**config.mk**
```make
export PLATFORM = asap7
export DESIGN_NAME = uart_edge_pulse_gen
export DESIGN_NICKNAME = d
export VERILOG_FILES = /design/src/rtl/uart_edge_pulse_gen.sv
export SDC_FILE = /design/constraint.sdc
export NUM_CORES = 1
export LEC_CHECK = 0
export ABC_AREA = 0
export BUFFER_PORTS_ARGS = -buffer_cell BUFx2_ASAP7_75t_R
export CORE_MARGIN = 1
export CORE_UTILIZATION = 51
export CORNER = BC
export CTS_CLUSTER_SIZE = 30
export DETAILED_ROUTE_END_ITERATION = 10
export PLACE_DENSITY = 0.76
export SLEW_MARGIN = 25
export SYNTH_ARGS = -nofsm -noshare
export SYNTH_HDL_FRONTEND = slang
export SYNTH_SLANG_ARGS = --single-unit
```
**constraint.sdc**
```tcl
# times in ps, capacitances in fF
create_clock -name i_pulse_gen_clk -period 144 [get_ports i_pulse_gen_clk]
set_clock_uncertainty 20 [all_clocks]
set_input_delay 14.4 -clock i_pulse_gen_clk [delete_from_list [all_inputs] [get_ports i_pulse_gen_clk]]
set_output_delay 14.4 -clock i_pulse_gen_clk [all_outputs]
set_load 5 [all_outputs]
```
**src/rtl/uart_edge_pulse_gen.sv**
```systemverilog
// uart_edge_pulse_gen
//   Multi-channel synchronising edge-to-pulse generator. Each channel has
//   these stages:
//     - a synchroniser chain;
//     - an optional debounce filter;
//     - an edge detector with a per-channel mode (off/rise/fall/both);
//     - a retriggerable pulse stretcher;
//     - a sticky event flag.
//   Events are suppressed during a short warm-up after reset release, so
//   stale levels are not reported as edges.
//
//   Optional feature macro: UART_PULSE_GEN_DEBOUNCE_EN
//     When defined, a channel's filtered level follows the synchronised level
//     only after the two have differed for DEB_CYCLES consecutive clocks.
//     When undefined, the filtered level is the synchronised level.
//
// Ports:
//   i_pulse_gen_clk        clock
//   i_pulse_gen_rst        asynchronous active-high reset
//   i_pulse_gen_lvl_sig    [NUM_CH]   asynchronous level inputs
//   i_pulse_gen_mode       [2*NUM_CH] channel k mode at [2k+1:2k]:
//                                     00 off, 01 rise, 10 fall, 11 both
//   i_pulse_gen_flag_clr   [NUM_CH]   sticky flag clear
//   o_pulse_gen_pulse_sig  [NUM_CH]   stretched event pulses
//   o_pulse_gen_flag       [NUM_CH]   sticky event flags
//   o_pulse_gen_any        OR of all pulse outputs
module uart_edge_pulse_gen #(
   parameter int unsigned NUM_CH      = 4,
   parameter int unsigned SYNC_STAGES = 2,
   parameter int unsigned PULSE_LEN   = 1,
   parameter int unsigned DEB_CYCLES  = 4
) (
   input  logic                  i_pulse_gen_clk,
   input  logic                  i_pulse_gen_rst,
   input  logic [NUM_CH-1:0]     i_pulse_gen_lvl_sig,
   input  logic [2*NUM_CH-1:0]   i_pulse_gen_mode,
   input  logic [NUM_CH-1:0]     i_pulse_gen_flag_clr,
   output logic [NUM_CH-1:0]     o_pulse_gen_pulse_sig,
   output logic [NUM_CH-1:0]     o_pulse_gen_flag,
   output logic                  o_pulse_gen_any
);

   localparam int unsigned CW = $clog2(PULSE_LEN + 1);
`ifdef UART_PULSE_GEN_DEBOUNCE_EN
   localparam int unsigned WARM = SYNC_STAGES + 1 + DEB_CYCLES;
`else
   localparam int unsigned WARM = SYNC_STAGES + 1;
`endif
   localparam int unsigned WW = $clog2(WARM + 1);
   localparam logic [CW-1:0] LOAD = CW'(PULSE_LEN);

   logic [SYNC_STAGES-1:0][NUM_CH-1:0] sync_q;
   logic [NUM_CH-1:0]                  synced;
   logic [NUM_CH-1:0]                  filt;
   logic [NUM_CH-1:0]                  prev;
   logic [NUM_CH-1:0]                  evt;
   logic [NUM_CH-1:0]                  flag;
   logic [CW-1:0]                      cnt [NUM_CH];
   logic [WW-1:0]                      warm_cnt;
   logic                               warm_done;

   // Synchroniser chains for all channels, packed side by side
   always_ff @(posedge i_pulse_gen_clk or posedge i_pulse_gen_rst) begin
      if (i_pulse_gen_rst) begin
         sync_q <= '0;
      end else begin
         sync_q[0] <= i_pulse_gen_lvl_sig;
         for (int unsigned i = 1; i < SYNC_STAGES; i++) begin
            sync_q[i] <= sync_q[i-1];
         end
      end
   end

   assign synced = sync_q[SYNC_STAGES-1];

`ifdef UART_PULSE_GEN_DEBOUNCE_EN
   localparam int unsigned DW = $clog2(DEB_CYCLES + 1);
   localparam logic [DW-1:0] DEB_LAST = DW'(DEB_CYCLES - 1);

   logic [DW-1:0] deb_cnt [NUM_CH];

   // The filtered level adopts the synced level on the DEB_CYCLES-th
   // consecutive clock of disagreement; any agreement restarts the window
   always_ff @(posedge i_pulse_gen_clk or posedge i_pulse_gen_rst) begin
      if (i_pulse_gen_rst) begin
         filt <= '0;
         for (int unsigned k = 0; k < NUM_CH; k++) begin
            deb_cnt[k] <= '0;
         end
      end else begin
         for (int unsigned k = 0; k < NUM_CH; k++) begin
            if (synced[k] == filt[k]) begin
               deb_cnt[k] <= '0;
            end else if (deb_cnt[k] == DEB_LAST) begin
               filt[k]    <= synced[k];
               deb_cnt[k] <= '0;
            end else begin
               deb_cnt[k] <= deb_cnt[k] + 1'b1;
            end
         end
      end
   end
`else
   assign filt = synced;
`endif

   // The warm-up counter saturates at WARM, and warm_done is decoded from it.
   // The previous-level register keeps tracking during warm-up, so a level
   // that is held through reset release never looks like an edge.
   always_ff @(posedge i_pulse_gen_clk or posedge i_pulse_gen_rst) begin
      if (i_pulse_gen_rst) begin
         warm_cnt <= '0;
         prev     <= '0;
      end else begin
         prev <= filt;
         if (!warm_done) begin
            warm_cnt <= warm_cnt + 1'b1;
         end
      end
   end

   assign warm_done = (warm_cnt == WW'(WARM));

   always_comb begin
      evt = '0;
      for (int unsigned k = 0; k < NUM_CH; k++) begin
         evt[k] = warm_done &
                  ((i_pulse_gen_mode[2*k]   &  filt[k] & ~prev[k]) |
                   (i_pulse_gen_mode[2*k+1] & ~filt[k] &  prev[k]));
      end
   end

   // An event always reloads the counter, so back-to-back events stretch
   // a single pulse instead of splitting it
   always_ff @(posedge i_pulse_gen_clk or posedge i_pulse_gen_rst) begin
      if (i_pulse_gen_rst) begin
         for (int unsigned k = 0; k < NUM_CH; k++) begin
            cnt[k] <= '0;
         end
      end else begin
         for (int unsigned k = 0; k < NUM_CH; k++) begin
            if (evt[k]) begin
               cnt[k] <= LOAD;
            end else if (cnt[k] != '0) begin
               cnt[k] <= cnt[k] - 1'b1;
            end
         end
      end
   end

   // Set has priority over clear, so an event that coincides with a clear
   // is not lost
   always_ff @(posedge i_pulse_gen_clk or posedge i_pulse_gen_rst) begin
      if (i_pulse_gen_rst) begin
         flag <= '0;
      end else begin
         flag <= evt | (flag & ~i_pulse_gen_flag_clr);
      end
   end

   always_comb begin
      o_pulse_gen_pulse_sig = '0;
      for (int unsigned k = 0; k < NUM_CH; k++) begin
         o_pulse_gen_pulse_sig[k] = (cnt[k] != '0);
      end
   end

   assign o_pulse_gen_flag = flag;
   assign o_pulse_gen_any  = |o_pulse_gen_pulse_sig;

endmodule

```
==> metrics.csv, run 1 <==
metric,value,unit
Synthesis Warnings,1,
Max Slew Vio Count,0,
Fin. Hold Viols,0,
wire per inst,1.579,um
M4 routed WL,34,um
Post-Syn Area,12.03,um2
multi-input combinational cell area,2.639,um2
share of the synthesized area in the top cell type,69.33,%
failing checks,setup timing,
Rel. slew slack,85.27,%
H-tree levels,1,
All-Layer GR Usage,8.187,%
"commonest non-fill, non-tap cells in the layout","BUFx2, INVx1, DFFASRHQNx1, TIEHIx1, BUFx3",
Final Critical Period,169.0,ps
Critical Path Max Stage Delay,47,ps
DR pass1 iterations,2,
Peak VDD IR,8.977,mV
setup TNS,-34.92,ps
Die Height,6.856,um
Max Freq,5.918,GHz
Root Driver,BUFx2,
number of synthesized register bits,22,
# fillers,60,
CTS tree,done,
max_cap viols,0,
sequential element share of the synthesized area,69.33,%
final worst setup slack,-24.98,ps
largest net degree at the start of global routing,22,
RSZ-0062 raised after global routing,true,
Least-Margin Pin Slew,47.13,ps
P_leak,0.009119,uW
M3 WL post-DR,189,um
vias per cell,5.033,
worst path cell trace,AND4x1 -> INVx1 -> BUFx3,
Std-Cell Rows,17,
"Clk pin slew, worst setup/hold paths",30,ps
placed insts,152,
# IOs,27,
CTS sink count,22,
via count,1077,
status,"complete, but fails checks",
"Data arrival, critical path",135,ps
Synth area leader,DFFASRHQNx1,
ANT nets after route,0,
"commonest non-fill, non-tap cell in the layout",BUFx2,
cts bufs inserted,3,
Core Box Area,22.06,um2
Congestion Overflow GR,0,
vias in the first global route,1062,
critical path capture point type,primary output,
Die X,6.856,um
final core utilization,93.66,%
Critical Path RT,110,ps
Power Density,20890,nW/um2
Ant. Diodes,0,
"Slowest-stage cell, CP",DFFASRHQNx1,
main area contributors after synthesis,"DFFASRHQNx1, INVx1, NAND2x1",
Syn Area/Cell,0.1718,um2
first-pass GRT wire length,483,um
share of cells above drive strength 1,54.44,%
critical path class,reg2out,
largest fanout on the critical path,2,
register area,8.340,um2
Syn Inst Count,70,
DRT M2 WL,94,um
Final period util,117.3,%
drt initial violations,27,
initial core utilization,54.52,%
# port buffers,26,
die area,47.00,um2
Final Wtd Congestion,0.4770,
# DRC,0,
post-synthesis cell type count,9,
endpoints failing setup,8,
final net count,199,
Post-DP HPWL,148.1,um
later-pin clock latency in the skew report,37,ps
CP startpoint kind,flop,
CP bufs+invs,2,
Routed WL,338,um
HP Class,in2async,
Worst path top cell family by delay,flip-flops,
Non-Filler Instances,214,
CTS Buffer Depth,2,
Synth-to-Final Area Change,71.77,%
[Yosys cell counts (all sizes together)]
library cell  number
INV               23
DFFASRHQN         22
NAND2             10
AND2               4
AO22               4
OAI22              4
AND4               1
NOR2               1
TIEHI              1
[per-layer routing]
| metal | share of wire (%) | vias to the layer above | GRT usage, % |
|---|---|---|---|
| M6 | 0 | 0 | 0 |
| M7 | 0 | - | 0 |
| M5 | 5.9 | 0 | 4.028 |
| M4 | 10 | 23 | 2.830 |
| M1 | - | 401 | - |
| M3 | 56 | 88 | 18.60 |
| M2 | 28 | 565 | 14.32 |
[power by group]
group / internal [uW] / switching (uW)
clock network: 32.5 / 76.1
logic: 64.2 / 56.5
registers: 193 / 9.19
[worst paths after layout]
path | cells after the start | slack, ps | endpoint | from
worst max register to register | 4 | -0.02 | o_pulse_gen_flag[3] | filt[3]
worst max-delay path | 3 | -25 | o_pulse_gen_any | o_pulse_gen_pulse_sig[3]
min in group i_pulse_gen_clk | 5 | 0.9 | sync_q[2] | i_pulse_gen_lvl_sig[2]
max in group asynchronous | 6 | 77 | o_pulse_gen_flag[0] | i_pulse_gen_rst
worst min-delay path | 6 | 0.5 | sync_q[0] | i_pulse_gen_rst
worst min register to register | 1 | 13 | filt[0] | sync_q[0]
[sequential cells by signal, summed over array words and instances, names as in the netlist]
signal	count
sync_q	4
o_pulse_gen_pulse_sig	4
warm_cnt	2
filt	4
o_pulse_gen_flag	4
prev	4
[area by class of cell]
| cell class | count | share of cell area, % |
|---|---|---|
| Clock buffer | 3 | 1.059 |
| Clock inverter | 1 | 0.3529 |
| Inverter | 23 | 4.869 |
| Multi-Input combinational cell | 24 | 12.77 |
| Sequential cell | 22 | 40.37 |
| Tap cell | 34 | 4.799 |
| Tie cell | 22 | 4.658 |
| Timing Repair Buffer | 85 | 31.12 |
[tightest hold or removal path: cells and delay by family]
family                 cells  cell delay [ps]
buffers and inverters      6               66
[repair_timing]
item	in CTS	in global routing
endpoints found under the hold margin	34	4
setup buffers	0	6
pin swaps	0	1
hold buffers	52	4
endpoints found under the setup margin	4	13
resized for setup	4	5
[logic make-up after synthesis]
logic type | Yosys count | share of synthesized area (%)
AOI/OAI and AO/OA | 8 | 9.697
buffers and inverters | 23 | 8.364
other | 1 | 0.3636
and+or+nand+nor | 16 | 12.24
DFF | 22 | 69.33
[metrics by stage]
step / cell area (um2) / hold slack (ps) / worst slack [ps] / total power [uW]
after floorplan: 12.95 / -15.57 / 23.87 / 253.6
after global placement: 15.92 / -7.097 / 21.34 / 277.9
after detailed placement: 15.92 / -6.800 / 20.00 / 279.4
after CTS: 20.06 / 0.7463 / -19.98 / 414.6
after global routing: 20.66 / 0.5097 / -27.30 / 441.4
final: 20.66 / 0.5195 / -24.98 / 431.6
No activity file was read; power rests on OpenSTA's default activity.
==> inputs of run 2 (changes only) <==
- GPL_TIMING_DRIVEN: default -> 0
- SETUP_SLACK_MARGIN: default -> 2.0
==> metrics.csv, run 2 (synthesis results as in run 1) <==
metric,value,unit,change
Congestion Overflow GR,0,,unchanged
All-Layer GR Usage,6.862,%,-1.3 points
later-pin clock latency in the skew report,35,ps,-2 ps
failing checks,setup timing,,
status,"complete, but fails checks",,
via count,978,,-9.2%
die area,47.00,um2,unchanged
critical path class,reg2out,,
HP Class,in2async,,
final net count,193,,-3.0%
area post-placement,15.83,um2,-0.55%
Fin. Hold Viols,0,,unchanged
Non-Filler Instances,207,,-3.3%
critical path capture point type,primary output,,
final worst setup slack,-18.59,ps,+6.390 ps
share of cells above drive strength 1,52.60,%,-1.8 points
Switch Pwr,129.0,uW,-9.0%
ANT nets after route,0,,unchanged
# DRC,0,,unchanged
largest fanout on the critical path,2,,unchanged
Ant. Diodes,0,,unchanged
Power Density,20400,nW/um2,-2.4%
# port buffers,26,,unchanged
Die Height,6.856,um,unchanged
"commonest non-fill, non-tap cell in the layout",BUFx2,,
Critical Path Max Stage Delay,47,ps,about the same
sw frac,31.41,%,-1.4 points
CP startpoint kind,flop,,
Std-Cell Rows,17,,unchanged
vias in the first global route,1000,,-5.8%
internal power,281.7,uW,-2.8%
Max Freq,6.150,GHz,+3.9%
worst hold slack,0.2194,ps,-0.3001 ps
Peak VDD IR,10.35,mV,+15%
clock power share,23.4,%,-1.8 points
CTS sink count,22,,unchanged
Max Slew Vio Count,0,,unchanged
Max Used Layer,M5,,
Root Driver,BUFx2,,
endpoints failing setup,1,,-7
max_cap viols,0,,unchanged
Routed WL,271,um,-20%
P_leak,0.008836,uW,-3.1%
post-route cell area,20.14,um2,-2.5%
drt initial violations,1,,-96%
overall power,410.7,uW,-4.8%
Final Wtd Congestion,0.4818,,+1.0%
Critical Path RT,110,ps,about the same
Synth-to-Final Area Change,67.40,%,
RSZ-0062 raised after global routing,true,,
setup TNS,-18.59,ps,+16.33 ps
"Clk pin slew, worst setup/hold paths",26,ps,-4 ps
Least-Margin Pin Slew,129.9,ps,+82.77 ps
Core Box Area,22.06,um2,unchanged
"commonest non-fill, non-tap cells in the layout","BUFx2, INVx1, DFFASRHQNx1, TIEHIx1, BUFx3",,
wire per inst,1.309,um,-17%
largest net degree at the start of global routing,23,,+4.5%
Final Critical Period,162.6,ps,-6.390 ps
Logic pwr share,27.4,%,-0.6 points
CTS tree,done,,
M4 routed WL,27,um,-21%
placed insts,151,,-0.66%
cts bufs inserted,3,,unchanged
vias per cell,4.725,,-6.1%
"Data arrival, critical path",128,ps,-6 ps
Rel. slew slack,59.41,%,-26 points
Final period util,112.9,%,-4.4 points
first-pass GRT wire length,416,um,-14%
Post-DP HPWL,143,um,-3.4%
worst path cell trace,AND4x1 -> INVx1 -> BUFx3,,
CTS Buffer Depth,2,,unchanged
Reg power frac,49.3,%,+2.4 points
# IOs,27,,unchanged
DR pass1 iterations,3,,+1
"Slowest-stage cell, CP",DFFASRHQNx1,,
DRT M2 WL,82,um,-13%
initial core utilization,54.52,%,unchanged
M3 WL post-DR,145,um,-23%
Die X,6.856,um,unchanged
H-tree levels,1,,unchanged
-- run 2: changes by cell type in the layout (fill, tap and decap cells not counted) --
cell / before / now
BUFx3: 16 / 15
INVx3: 1 / 0
BUFx2: 72 / 67
-- run 2: worst paths after layout --
| check | from | end | slack [ps] | cells past startpoint |
|---|---|---|---|---|
| hold / removal | i_pulse_gen_rst | prev[1] | 0.2 | 3 |
| setup reg to reg | prev[2] | o_pulse_gen_flag[2] | 3 | 4 |
| setup / recovery | o_pulse_gen_pulse_sig[3] | o_pulse_gen_any | -19 | 3 |
| min in group i_pulse_gen_clk | i_pulse_gen_lvl_sig[3] | sync_q[3] | 3 | 5 |
| max in group asynchronous | i_pulse_gen_rst | prev[3] | 83 | 3 |
| hold reg to reg | sync_q[1] | filt[1] | 12 | 1 |
-- run 2: power by group through the flow --
stage | clock [uW] | combinational [uW] | sequential, uW
6_report | 95.9 | 112 | 202
5_1_grt | 99.8 | 117 | 203
4_1_cts | 93.2 | 103 | 202
3_5_place_dp | 0 | 71.2 | 207
3_3_place_gp | 0 | 70.4 | 207
2_1_floorplan | 0 | 47.4 | 206
-- run 2: cell type report --
cell class,count,area [um2]
tie,22,0.9623
clock buffer,3,0.2187
timing repair buffer,79,5.978
fill,73,1.925
tap,34,0.9914
sequential,22,8.340
inverter,23,1.006
multi-input combinational,24,2.639
-- run 2: critical path: cells and delay by family (launching register included) --
kind	cells	cell delay (ps)
buf+inv	2	23
flops	1	47
simple gates	1	23
-- run 2: through the flow --
step,setup slack [ps],util (%)
floorplan,23.87,-
global placement,19.85,71.78
detailed placement,18.69,71.78
CTS,-18.27,88.70
global route,-21.77,91.28
finish,-18.59,91.28
-- run 2: layer usage --
layer	up-vias	GRT usage (%)
M7	-	0
M6	0	0
M5	0	3.152
M4	19	2.487
M3	69	15.91
M2	502	11.67
M1	388	-
-- run 2: repair_timing --
item / CTS / global route
hold endpoints to repair: 34 / 2
cloned: 0 / 0
resized for setup: 6 / 3
hold buffers: 47 / 2
setup endpoints to repair: 6 / 11
setup buffers: 0 / 6
==> inputs of run 3 (changes only) <==
- CORE_UTILIZATION: 51 -> 42
- GPL_ROUTABILITY_DRIVEN: default -> 0
- PLACE_DENSITY: 0.76 -> 0.65
- RECOVER_POWER: default -> 50
==> metrics.csv, run 3 (synthesis results as in run 1) <==
metric,value,unit,change
RR Startpoint,warm_cnt[0],,
share of cells above drive strength 1,51.19,%,-1.4 points
worst hold slack,-1.224,ps,-1.444 ps
# IOs,27,,unchanged
critical path capture point type,primary output,,
M4 routed WL,16,um,-41%
Final Critical Period,160.2,ps,-2.386 ps
CP startpoint kind,flop,,
initial core utilization,44.31,%,-10 points
Non-Filler Instances,206,,-0.48%
Least-Margin Pin Slew,133.0,ps,+3.099 ps
DRT M2 WL,63,um,-23%
Rel. slew slack,58.44,%,-0.97 points
Peak VDD IR,10.40,mV,+0.45%
"Clk pin slew, worst setup/hold paths",25,ps,about the same
drt initial violations,31,,+30
# port buffers,26,,unchanged
M3 WL post-DR,122,um,-16%
CTS Buffer Depth,2,,unchanged
placed insts,155,,+2.6%
area post-placement,15.95,um2,+0.74%
HP Class,in2async,,
"commonest non-fill, non-tap cell in the layout",BUFx2,,
FF-to-FF End,o_pulse_gen_flag[0],,
largest fanout on the critical path,2,,unchanged
ANT nets after route,0,,unchanged
vias per cell,4.490,,-5.0%
Std-Cell Rows,19,,+2
H-tree levels,1,,unchanged
wire per inst,1.063,um,-19%
final worst setup slack,-16.21,ps,+2.386 ps
failing checks,"hold timing, setup timing",,
DR pass1 iterations,3,,unchanged
Root Driver,BUFx2,,
# fillers,160,,+120%
register area,8.340,um2,unchanged
"commonest non-fill, non-tap cells in the layout","BUFx2, INVx1, DFFASRHQNx1, TIEHIx1, BUFx3",,
post-route cell area,19.83,um2,-1.5%
"Data arrival, critical path",126,ps,-2 ps
Synth-to-Final Area Change,64.86,%,
Ant. Diodes,0,,unchanged
overall power,400.7,uW,-2.4%
largest net degree at the start of global routing,23,,unchanged
Worst R2R Setup Slack,7,ps,+4 ps
Post-DP HPWL,137.8,um,-3.6%
multi-input combinational cell area,2.639,um2,unchanged
Final period util,111.3,%,-1.7 points
Critical Path RT,110,ps,about the same
later-pin clock latency in the skew report,34,ps,about the same
Worst Reg2Reg Path Length in Cells,3,,-1
final net count,188,,-2.6%
cts bufs inserted,3,,unchanged
status,"complete, but fails checks",,
setup TNS,-16.21,ps,+2.386 ps
critical path class,reg2out,,
# DRC,0,,unchanged
first-pass GRT wire length,365,um,-12%
Die Height,7.351,um,+7.2%
via count,925,,-5.4%
Routed WL,219,um,-19%
Fin. Hold Viols,3,,+3
P_leak,0.008502,uW,-3.8%
vias in the first global route,986,,-1.4%
Die X,7.351,um,+7.2%
Max Slew Vio Count,0,,unchanged
CTS tree,done,,
max_cap viols,0,,unchanged
Power Density,20210,nW/um2,-0.94%
Max Freq,6.242,GHz,+1.5%
endpoints failing setup,1,,unchanged
die area,54.04,um2,+15%
All-Layer GR Usage,5.610,%,-1.3 points
Congestion Overflow GR,0,,unchanged
RSZ-0062 raised after global routing,true,,
Core Box Area,27.15,um2,+23%
CTS sink count,22,,unchanged
[run 3: timing repair]
item	in CTS	in global routing
setup endpoints to repair	6	10
gates resized for setup	6	3
hold buffers	46	1
setup buffers	0	2
gates cloned	0	0
hold endpoints to repair	34	1
[run 3: metrics by stage]
stage	worst slack (ps)	util [%]
floorplan	23.87	-
global placement	19.89	58.75
detailed placement	18.36	58.75
CTS	-18.01	72.23
global route	-22.25	73.04
finish	-16.21	73.04
[run 3: worst max-delay path by stage]
stage / depth (start not counted) / slack [ps] / from / end
after global placement: 2 / 20 / warm_cnt[1] / o_pulse_gen_flag[1]
after floorplan: 2 / 24 / warm_cnt[1] / o_pulse_gen_flag[0]
final: 3 / -16 / o_pulse_gen_pulse_sig[3] / o_pulse_gen_any
after CTS: 3 / -18 / o_pulse_gen_pulse_sig[3] / o_pulse_gen_any
after detailed placement: 2 / 18 / warm_cnt[1] / o_pulse_gen_flag[1]
after global routing: 3 / -22 / o_pulse_gen_pulse_sig[2] / o_pulse_gen_any
[run 3: layout make-up]
class / count / area share [%]
inverters: 23 / 5.074
tie cells: 22 / 4.853
clock buffers: 3 / 1.103
multi-input cells: 24 / 13.31
repair buffers: 74 / 28.01
flip-flops and latches: 22 / 42.06
well taps: 38 / 5.588
[run 3: critical path, cell delays in order, from the launching register on]
cell and delay, ps:
DFFASRHQNx1 46, AND4x1 23, INVx1 6, BUFx3 16
[run 3: per-layer routing]
metal  share of wire, %  track usage [%]
M2                   29            8.114
M3                   56            13.72
M4                  7.3            1.932
M5                  7.3            3.374
M6                    0                0
M7                    0                0
[run 3: power breakdown]
| group | switching (uW) | leakage (uW) | internal, uW | total (uW) |
|---|---|---|---|---|
| clock | 64.9 | 0.000130 | 28.6 | 93.5 |
| sequential | 8.51 | 0.00259 | 193 | 202 |
| combinational | 49.9 | 0.00578 | 55.5 | 105 |
| total | 123 | 0.00850 | 277 | 401 |
